File: src/rtl/des_top_core.sv
// Single-key DES engine: iterative key schedule into 16 subkey slots, fully pipelined 16-round datapath.
// Stage 0 registers IP(data); stages 1..16 are Feistel rounds; data_64_out registers FP of the swapped result.
module des_top_core (
  input  logic        clk,
  input  logic        rst_n,
  input  logic        encrypt,
  input  logic [1:64] keys_64_in,
  input  logic        change_keys_en,
  output logic        subkeys_16_valid,
  input  logic        data_input_en,
  input  logic [1:64] data_64_in,
  output logic [1:64] data_64_out,
  output logic        data_output_valid
);

  localparam int unsigned NUM_ROUNDS = 16;
  localparam int unsigned CNT_W      = 5;

  localparam int IP_T [64] = '{
    58, 50, 42, 34, 26, 18, 10, 2, 60, 52, 44, 36, 28, 20, 12, 4,
    62, 54, 46, 38, 30, 22, 14, 6, 64, 56, 48, 40, 32, 24, 16, 8,
    57, 49, 41, 33, 25, 17,  9, 1, 59, 51, 43, 35, 27, 19, 11, 3,
    61, 53, 45, 37, 29, 21, 13, 5, 63, 55, 47, 39, 31, 23, 15, 7};

  localparam int FP_T [64] = '{
    40, 8, 48, 16, 56, 24, 64, 32, 39, 7, 47, 15, 55, 23, 63, 31,
    38, 6, 46, 14, 54, 22, 62, 30, 37, 5, 45, 13, 53, 21, 61, 29,
    36, 4, 44, 12, 52, 20, 60, 28, 35, 3, 43, 11, 51, 19, 59, 27,
    34, 2, 42, 10, 50, 18, 58, 26, 33, 1, 41,  9, 49, 17, 57, 25};

  localparam int E_T [48] = '{
    32,  1,  2,  3,  4,  5,  4,  5,  6,  7,  8,  9,
     8,  9, 10, 11, 12, 13, 12, 13, 14, 15, 16, 17,
    16, 17, 18, 19, 20, 21, 20, 21, 22, 23, 24, 25,
    24, 25, 26, 27, 28, 29, 28, 29, 30, 31, 32,  1};

  localparam int P_T [32] = '{
    16,  7, 20, 21, 29, 12, 28, 17,  1, 15, 23, 26,  5, 18, 31, 10,
     2,  8, 24, 14, 32, 27,  3,  9, 19, 13, 30,  6, 22, 11,  4, 25};

  localparam int PC1_T [56] = '{
    57, 49, 41, 33, 25, 17,  9,  1, 58, 50, 42, 34, 26, 18,
    10,  2, 59, 51, 43, 35, 27, 19, 11,  3, 60, 52, 44, 36,
    63, 55, 47, 39, 31, 23, 15,  7, 62, 54, 46, 38, 30, 22,
    14,  6, 61, 53, 45, 37, 29, 21, 13,  5, 28, 20, 12,  4};

  localparam int PC2_T [48] = '{
    14, 17, 11, 24,  1,  5,  3, 28, 15,  6, 21, 10,
    23, 19, 12,  4, 26,  8, 16,  7, 27, 20, 13,  2,
    41, 52, 31, 37, 47, 55, 30, 40, 51, 45, 33, 48,
    44, 49, 39, 56, 34, 53, 46, 42, 50, 36, 29, 32};

  // Each row is one S-box in row-major order: index = {b1,b6} * 16 + {b2..b5}.
  localparam int SBOX [8][64] = '{
    '{14, 4,13, 1, 2,15,11, 8, 3,10, 6,12, 5, 9, 0, 7,  0,15, 7, 4,14, 2,13, 1,10, 6,12,11, 9, 5, 3, 8,
       4, 1,14, 8,13, 6, 2,11,15,12, 9, 7, 3,10, 5, 0, 15,12, 8, 2, 4, 9, 1, 7, 5,11, 3,14,10, 0, 6,13},
    '{15, 1, 8,14, 6,11, 3, 4, 9, 7, 2,13,12, 0, 5,10,  3,13, 4, 7,15, 2, 8,14,12, 0, 1,10, 6, 9,11, 5,
       0,14, 7,11,10, 4,13, 1, 5, 8,12, 6, 9, 3, 2,15, 13, 8,10, 1, 3,15, 4, 2,11, 6, 7,12, 0, 5,14, 9},
    '{10, 0, 9,14, 6, 3,15, 5, 1,13,12, 7,11, 4, 2, 8, 13, 7, 0, 9, 3, 4, 6,10, 2, 8, 5,14,12,11,15, 1,
      13, 6, 4, 9, 8,15, 3, 0,11, 1, 2,12, 5,10,14, 7,  1,10,13, 0, 6, 9, 8, 7, 4,15,14, 3,11, 5, 2,12},
    '{ 7,13,14, 3, 0, 6, 9,10, 1, 2, 8, 5,11,12, 4,15, 13, 8,11, 5, 6,15, 0, 3, 4, 7, 2,12, 1,10,14, 9,
      10, 6, 9, 0,12,11, 7,13,15, 1, 3,14, 5, 2, 8, 4,  3,15, 0, 6,10, 1,13, 8, 9, 4, 5,11,12, 7, 2,14},
    '{ 2,12, 4, 1, 7,10,11, 6, 8, 5, 3,15,13, 0,14, 9, 14,11, 2,12, 4, 7,13, 1, 5, 0,15,10, 3, 9, 8, 6,
       4, 2, 1,11,10,13, 7, 8,15, 9,12, 5, 6, 3, 0,14, 11, 8,12, 7, 1,14, 2,13, 6,15, 0, 9,10, 4, 5, 3},
    '{12, 1,10,15, 9, 2, 6, 8, 0,13, 3, 4,14, 7, 5,11, 10,15, 4, 2, 7,12, 9, 5, 6, 1,13,14, 0,11, 3, 8,
       9,14,15, 5, 2, 8,12, 3, 7, 0, 4,10, 1,13,11, 6,  4, 3, 2,12, 9, 5,15,10,11,14, 1, 7, 6, 0, 8,13},
    '{ 4,11, 2,14,15, 0, 8,13, 3,12, 9, 7, 5,10, 6, 1, 13, 0,11, 7, 4, 9, 1,10,14, 3, 5,12, 2,15, 8, 6,
       1, 4,11,13,12, 3, 7,14,10,15, 6, 8, 0, 5, 9, 2,  6,11,13, 8, 1, 4,10, 7, 9, 5, 0,15,14, 2, 3,12},
    '{13, 2, 8, 4, 6,15,11, 1,10, 9, 3,14, 5, 0,12, 7,  1,15,13, 8,10, 3, 7, 4,12, 5, 6,11, 0,14, 9, 2,
       7,11, 4, 1, 9,12,14, 2, 0, 6,10,13,15, 3, 5, 8,  2, 1,14, 7, 4,10, 8,13,15,12, 9, 0, 3, 5, 6,11}};

  // Permutations: table entries are 1-based DES bit numbers, DES bit 1 is the vector MSB.
  function automatic logic [63:0] perm_ip(input logic [63:0] x);
    logic [63:0] y;
    y = '0;
    for (int i = 0; i < 64; i++) y[6'(63 - i)] = x[6'(64 - IP_T[6'(i)])];
    return y;
  endfunction

  function automatic logic [63:0] perm_fp(input logic [63:0] x);
    logic [63:0] y;
    y = '0;
    for (int i = 0; i < 64; i++) y[6'(63 - i)] = x[6'(64 - FP_T[6'(i)])];
    return y;
  endfunction

  function automatic logic [47:0] perm_e(input logic [31:0] x);
    logic [47:0] y;
    y = '0;
    for (int i = 0; i < 48; i++) y[6'(47 - i)] = x[5'(32 - E_T[6'(i)])];
    return y;
  endfunction

  function automatic logic [31:0] perm_p(input logic [31:0] x);
    logic [31:0] y;
    y = '0;
    for (int i = 0; i < 32; i++) y[5'(31 - i)] = x[5'(32 - P_T[5'(i)])];
    return y;
  endfunction

  function automatic logic [55:0] perm_pc1(input logic [63:0] x);
    logic [55:0] y;
    y = '0;
    for (int i = 0; i < 56; i++) y[6'(55 - i)] = x[6'(64 - PC1_T[6'(i)])];
    return y;
  endfunction

  function automatic logic [47:0] perm_pc2(input logic [55:0] x);
    logic [47:0] y;
    y = '0;
    for (int i = 0; i < 48; i++) y[6'(47 - i)] = x[6'(56 - PC2_T[6'(i)])];
    return y;
  endfunction

  function automatic logic [31:0] feistel(input logic [31:0] r, input logic [47:0] k);
    logic [47:0] x;
    logic [31:0] s;
    logic [5:0]  b;
    x = perm_e(r) ^ k;
    s = '0;
    for (int j = 0; j < 8; j++) begin
      b = x[6'(47 - 6 * j) -: 6];
      s[5'(31 - 4 * j) -: 4] = 4'(SBOX[3'(j)][{b[5], b[0], b[4:1]}]);
    end
    return perm_p(s);
  endfunction

  typedef enum logic {IDLE_VALID, GEN} state_t;

  state_t           state_q;
  logic [CNT_W-1:0] cnt_q;
  logic [63:0]      key_q;
  logic             enc_q;
  logic [55:0]      cd_q;
  logic [55:0]      cd_src_c;
  logic [55:0]      cd_rot_c;
  logic [3:0]       slot_c;
  logic             gen_we_c;
  logic [47:0]      subkey_q [NUM_ROUNDS];

  logic [63:0]      ip_c;
  logic [31:0]      l_q [NUM_ROUNDS + 1];
  logic [31:0]      r_q [NUM_ROUNDS + 1];
  logic [NUM_ROUNDS:0] vld_q;

  // Key FSM: strobe or reset restarts generation; count 17 marks completion.
  always_ff @(posedge clk) begin
    if (rst_n) begin
      state_q          <= GEN;
      cnt_q            <= CNT_W'(1);
      key_q            <= '0;
      enc_q            <= 1'b1;
      subkeys_16_valid <= 1'b0;
    end else if (change_keys_en) begin
      state_q          <= GEN;
      cnt_q            <= CNT_W'(1);
      key_q            <= keys_64_in;
      enc_q            <= encrypt;
      subkeys_16_valid <= 1'b0;
    end else if (state_q == GEN) begin
      if (cnt_q == CNT_W'(NUM_ROUNDS + 1)) begin
        state_q          <= IDLE_VALID;
        subkeys_16_valid <= 1'b1;
      end else begin
        cnt_q <= cnt_q + CNT_W'(1);
      end
    end
  end

  // Next C/D halves: round 1 starts from PC-1 of the stored key.
  always_comb begin
    cd_src_c = (cnt_q == CNT_W'(1)) ? perm_pc1(key_q) : cd_q;
    cd_rot_c = {cd_src_c[53:28], cd_src_c[55:54], cd_src_c[25:0], cd_src_c[27:26]};
    if (cnt_q == CNT_W'(1) || cnt_q == CNT_W'(2) || cnt_q == CNT_W'(9) || cnt_q == CNT_W'(16))
      cd_rot_c = {cd_src_c[54:28], cd_src_c[55], cd_src_c[26:0], cd_src_c[27]};
    slot_c   = enc_q ? 4'(cnt_q - CNT_W'(1)) : 4'(CNT_W'(NUM_ROUNDS) - cnt_q);
    gen_we_c = !rst_n && !change_keys_en && (state_q == GEN) &&
               (cnt_q != CNT_W'(NUM_ROUNDS + 1));
  end

  always_ff @(posedge clk) begin
    if (gen_we_c) begin
      cd_q             <= cd_rot_c;
      subkey_q[slot_c] <= perm_pc2(cd_rot_c);
    end
  end

  assign ip_c = perm_ip(data_64_in);

  // Round datapath; qualification is carried entirely by vld_q.
  always_ff @(posedge clk) begin
    l_q[0] <= ip_c[63:32];
    r_q[0] <= ip_c[31:0];
    for (int s = 1; s <= NUM_ROUNDS; s++) begin
      l_q[5'(s)] <= r_q[5'(s - 1)];
      r_q[5'(s)] <= l_q[5'(s - 1)] ^ feistel(r_q[5'(s - 1)], subkey_q[4'(s - 1)]);
    end
  end

  // A key strobe discards every block in flight, including the one about to be emitted.
  always_ff @(posedge clk) begin
    if (rst_n) begin
      vld_q             <= '0;
      data_output_valid <= 1'b0;
      data_64_out       <= '0;
    end else begin
      vld_q             <= change_keys_en ? '0 :
                           {vld_q[NUM_ROUNDS-1:0], data_input_en & subkeys_16_valid};
      data_output_valid <= vld_q[NUM_ROUNDS] & ~change_keys_en;
      if (vld_q[NUM_ROUNDS] && !change_keys_en)
        data_64_out <= perm_fp({r_q[NUM_ROUNDS], l_q[NUM_ROUNDS]});
    end
  end

endmodule

File: config.mk
export PLATFORM = ihp-sg13g2
export DESIGN_NAME = des_top_core
export DESIGN_NICKNAME = d
export VERILOG_FILES = /design/src/rtl/des_top_core.sv
export SDC_FILE = /design/constraint.sdc
export NUM_CORES = 1
export LEC_CHECK = 0
export ABC_AREA = 1
export BUFFER_PORTS_ARGS = -buffer_cell sg13g2_buf_2
export CAP_MARGIN = 15
export CORE_UTILIZATION = 34
export CTS_CLUSTER_SIZE = 4
export DETAILED_ROUTE_END_ITERATION = 16
export GPL_TIMING_DRIVEN = 0
export PLACE_DENSITY = 0.87
export SYNTH_ARGS = -nofsm -noshare
export SYNTH_HDL_FRONTEND = slang
export SYNTH_SLANG_ARGS = --single-unit
File: constraint.sdc
create_clock -name clk -period 1.6 [get_ports clk]
set_input_delay 0.32 -clock clk [delete_from_list [all_inputs] [get_ports clk]]
set_output_delay 0.32 -clock clk [all_outputs]
set_load 0.005 [all_outputs]
# ---- After elaboration in Yosys (flattened, before gate mapping)
# Memories as Yosys holds them, arrays and structs flattened. A register that Yosys moved wholly into a read port is not among the register bits.
# Cells that the tools add are included.
dict set report op_classes {
  addsub 1
  order_cmp 15
  eq_ne 1
  n_mux 32
  bitwise 49
  n_reduce_logical 5
}
# op n
set op_table {}
lappend op_table {{$xor A32 B16 Y32} 15}
lappend op_table {{$ge A7 B7 Y1 const B} 15}
lappend op_table {{$not A6 Y7} 15}
lappend op_table {{$xor A6 B6 Y6 const B} 15}
lappend op_table {{$mux W1} 32}
lappend op_table {{$add A5 B1 Y5 const B} 1}
lappend op_table {{$eq A5 B5 Y1 const B} 1}
lappend op_table {{$reduce_and A2 Y1} 2}
lappend op_table {{$and A1 B1 Y1} 2}
lappend op_table {{$not A1 Y1} 2}
lappend op_table {{$reduce_or A2 Y1} 1}
lappend op_table {{$logic_and A1 B1 Y1} 1}
lappend op_table {{$logic_not A1 Y1} 1}
dict set report word_totals {
  ff_bits 25
  ram_bits 1088
  romBits 30720
  in_bits 133
  wordCells 125
  mem_count 17
}
# memory words width read_ports rd_clocked_by_memory_dff wr line
set memory_table {}
lappend memory_table {{(name not given)} 64 32 1 0 0 123} ;# s[5'(31 - 4 * j) -: 4] = 4'(SBOX[3'(j)][{b[5], b[0], b[4:1]}]);
lappend memory_table {{(name not given)} 64 32 1 0 0 123}
lappend memory_table {{(name not given)} 64 32 1 0 0 123}
lappend memory_table {{(name not given)} 64 32 1 0 0 123}
lappend memory_table {{(name not given)} 64 32 1 0 0 123}
lappend memory_table {{(name not given)} 64 32 1 0 0 123}
lappend memory_table {{11 more memories} n/a n/a n/a n/a n/a n/a}

# ---- Logic depth before layout (Yosys ltp)
# An unclocked memory read counts as a cell.
dict set report logic_depth {
  word_depth 7
  ltp_mapped 6
}

# ---- Least setup slack after synthesis
# No wires, ideal clock.
dict set report synth_timing {
  kind {input port to flip-flop}
  from {input port change_keys_en}
  to {register data_output_valid}
  arrival_ns 0.665
  slack_ns 0.815
  cell_stages 4
  n_path_buf 1
  path_cell_list {nor2_2 -> inv_2 -> buf_4 -> nor2b_1}
}
dict set report synth_between {
  elab_chain_cells 2
}
# item line
set synth_rtl {}
lappend synth_rtl {{start, declared} 8} ;# input logic change_keys_en,
lappend synth_rtl {{$not A1 Y1} 209} ;# data_output_valid <= vld_q[NUM_ROUNDS] & ~change_keys_en;
lappend synth_rtl {{$and A1 B1 Y1} 209}
lappend synth_rtl {{end signal, assigned} 209}
lappend synth_rtl {{end, declared} 13} ;# output logic data_output_valid
# No other way between the ends.
# A chain may end at the register's enable or synchronous reset.

# ---- Worst setup path after layout
dict set report layout_timing {
  from {input port change_keys_en}
  to {register vld_q[3]}
}
dict set report layout_between {
  elab_chain_cells 1
}
# item line
set layout_rtl {}
lappend layout_rtl {{$reduce_or A2 Y1 (no source line)} n/a}
lappend layout_rtl {{end signal, assigned} 207} ;# vld_q <= change_keys_en ? '0 :
lappend layout_rtl {{end, declared} 144} ;# logic [NUM_ROUNDS:0] vld_q;
# No other way between the ends.

==> results.tsv <==
stage	metric	value	unit
status	outcome	completed	
clock_network	cts_tree	built	
sta	min_period	0.9979	ns
finish	seq_area	1225	um^2
grt	grt_pass1_wl	5.716	mm
sta	setup_violations	0	
sta	rsz0062_at_grt	false	
yosys	syn_area_per_cell	15.12	um^2
worst_setup_path	critPathKind	in -> reg	
die	fp.dieW	114.5	um
run	cap_viol_max_count	0	
yosys	synth_compound_area_share	2.282	%
worst_setup_path	crit_path_end_kind	register	
finish	fill_cells	376	
die	start_util	36.07	%
worst_setup_path	ff2ff_setup_slack	0.73	ns
grt	antenna_found_initial	0	
sta	finalSetupTns	0	ns
finish	fin_nets	376	
finish	drive_gt1_share	6.967	%
clock_network	holdBufCountCts	0	
die	rows	20	
yosys	synth.top_cells.by_area	dfrbpq_1 (57%), buf_1 (22%), nor2b_1 (8.0%), nand2_1 (3.0%), inv_1 (1.3%)	
place	dpl.hpwl	3.503	mm
finish	syn_to_final_growth	36.35	%
sta	finalClockSkew	0.004315	ns
detailed_routing	ant_nets	0	
clock_network	cts_root_buf	buf_4	
sta	max_freq	1.002	GHz
clock_network	cts_buffers	5	
place	dp.cells	236	
grt	grt_usage	4.298	%
yosys	seq_area_frac_synth	57.06	%
power_and_ir_drop	total_leakage_power	194.0	nW
worst_setup_path	cp.arrival	1.06	ns
worst_setup_path	start_kind	input pin	
clock_network	cts_resized	0	
finish	multi_input_area	393.7	um^2
detailed_routing	routed_wl	4.007	mm
power_and_ir_drop	finalPower	1.176	mW
detailed_routing	post_drt_wl_per_cell	16.42	um
yosys	synth-simple-area-share	16.06	%
yosys	ys.flop_type	dfrbpq_1	
clock_network	path_clk_slew	0.05	ns
yosys	ys_warn_count	12	
die	die_area	13100	um^2
detailed_routing	dr.pass1.iters	4	
die	die_y	114.5	um
finish	insertedDiodeCount	0	
yosys	synth_cell_types	18	
min_path	min_path_type	reg -> reg	
detailed_routing	drcViolationCount	0	
clock_network	clkSinkCount	25	
yosys	syn-cell-area	2146	um^2
sta	slew_viol_final	0	
clock_network	ctsLongestPathBuffers	2	
worst_setup_path	crit_path_max_fanout	8	
detailed_routing	drt_iter0_drc	37	
yosys	synth_xor_xnor_area_share	0	%
die	n_tap_cell	0	
yosys	synth_top_area_cell	dfrbpq_1	
die	ios	199	
yosys	synth_comb_area_leader	buffers and inverters	
clock_network	clkLatencyLatePin	0.19	ns
sta	setup_slack	0.6021	ns
yosys	netlist.area_leader.share	57.06	%
clock_network	htreeDepth	2	
die	core	5951	um^2
power_and_ir_drop	p_per_area	402.0	nW/um^2
detailed_routing	routed_via_density	3.234	
sta	tightest_slew	0.1700	ns
grt	grt-ovfl-total	0	
worst_setup_path	required	1.66	ns
finish	fin_cells	244	
clock_network	cts_setup_buffers	0	
place	dp_slack	0.3930	ns
power_and_ir_drop	max-vdd-ir-drop	2794	uV
detailed_routing	vias	789	
yosys	ys_ff_latch	25	
yosys	synthTopCellsByCount	buf_1 (64), dfrbpq_1 (25), nor2b_1 (19)	
place	gp_congestion	0.5111	
grt	grt_max_degree	9	
yosys	synth_cells	142	
sta	hold_viol	0	
yosys	synth.most_common_cell	buf_1	
sta	period_share	62.37	%
place	place.port_buffers	5	
sta	drv_fanout	0	
yosys	synth_mux_area_share	0	%
grt	grt_pass1_vias	809	
sta	max_slew_margin	93.22	%
## registers in the layout, indices dropped and copies added, names as in the netlist
| signal | count |
|---|---|
| subkeys_16_valid | 1 |
| vld_q | 17 |
| cnt_q | 5 |
| state_q | 1 |
| data_output_valid | 1 |
## power by group
part	switching (mW)	internal, mW
registers	0.00167	0.841
clock network	0.132	0.121
logic	0.0502	0.0310
total	0.184	0.993
## critical path: stages
cell and delay, ns:
buf_2 0.06, nor2_2 0.15, inv_2 0.06, buf_1 0.14, buf_4 0.11, buf_1 0.13, nor2b_1 0.09
## metrics by stage
stage                     utilization (%)  hold slack, ns  instance area, um^2
after floorplan                         -          0.2461                 2778
after global placement              47.44          0.2488                 2823
after detailed placement            47.68          0.2511                 2838
after CTS                           49.18          0.2640                 2927
after global routing                49.18          0.2656                 2927
final                               49.18          0.2625                 2927
## metal layers
metal / up-vias / wire, um / track usage [%]
Metal5: - / 0 / 0
Metal4: 0 / 19 / 0
Metal2: 281 / 2657 / 12.34
Metal1: 504 / - / -
Metal3: 4 / 1330 / 5.675
## layout make-up
| class | count | area share [%] |
|---|---|---|
| Inverter | 6 | 1.178 |
| Tie cell | 89 | 22.07 |
| Buffer | 65 | 16.37 |
| Timing Repair Buffer | 7 | 2.046 |
| Sequential cell | 25 | 41.85 |
| Clock buffer | 5 | 2.480 |
| Clock inverter | 3 | 0.5580 |
| Multi-Input combinational cell | 44 | 13.45 |
## path summary, 6_finish.rpt
check                 startpoint                 to  cells past startpoint
setup reg to reg         state_q           cnt_q[4]                      5
hold reg to reg        vld_q[16]  data_output_valid                      1
setup / recovery  change_keys_en           vld_q[3]                      7
hold / removal         vld_q[16]  data_output_valid                      1
## cell usage in the layout (no fill, tap or decap)
cell	instances
nor2b_2	1
nor2_2	2
inv_1	8
nand2b_1	1
tiehi	25
nand2_1	9
buf_2	5
buf_1	66
tielo	64
buf_4	6
nand2_2	2
o21ai_1	1
nor2b_1	19
inv_2	1
nor2_1	2
a21o_1	1
nand3_1	3
a21oi_1	3
dfrbpq_1	25
## cells by family after synthesis
kind of cell	Yosys count
DFF	25
and+or+nand+nor	39
other	2
AOI/OAI and AO/OA	5
buffers and inverters	71
(Power assumes the default switching activity.)
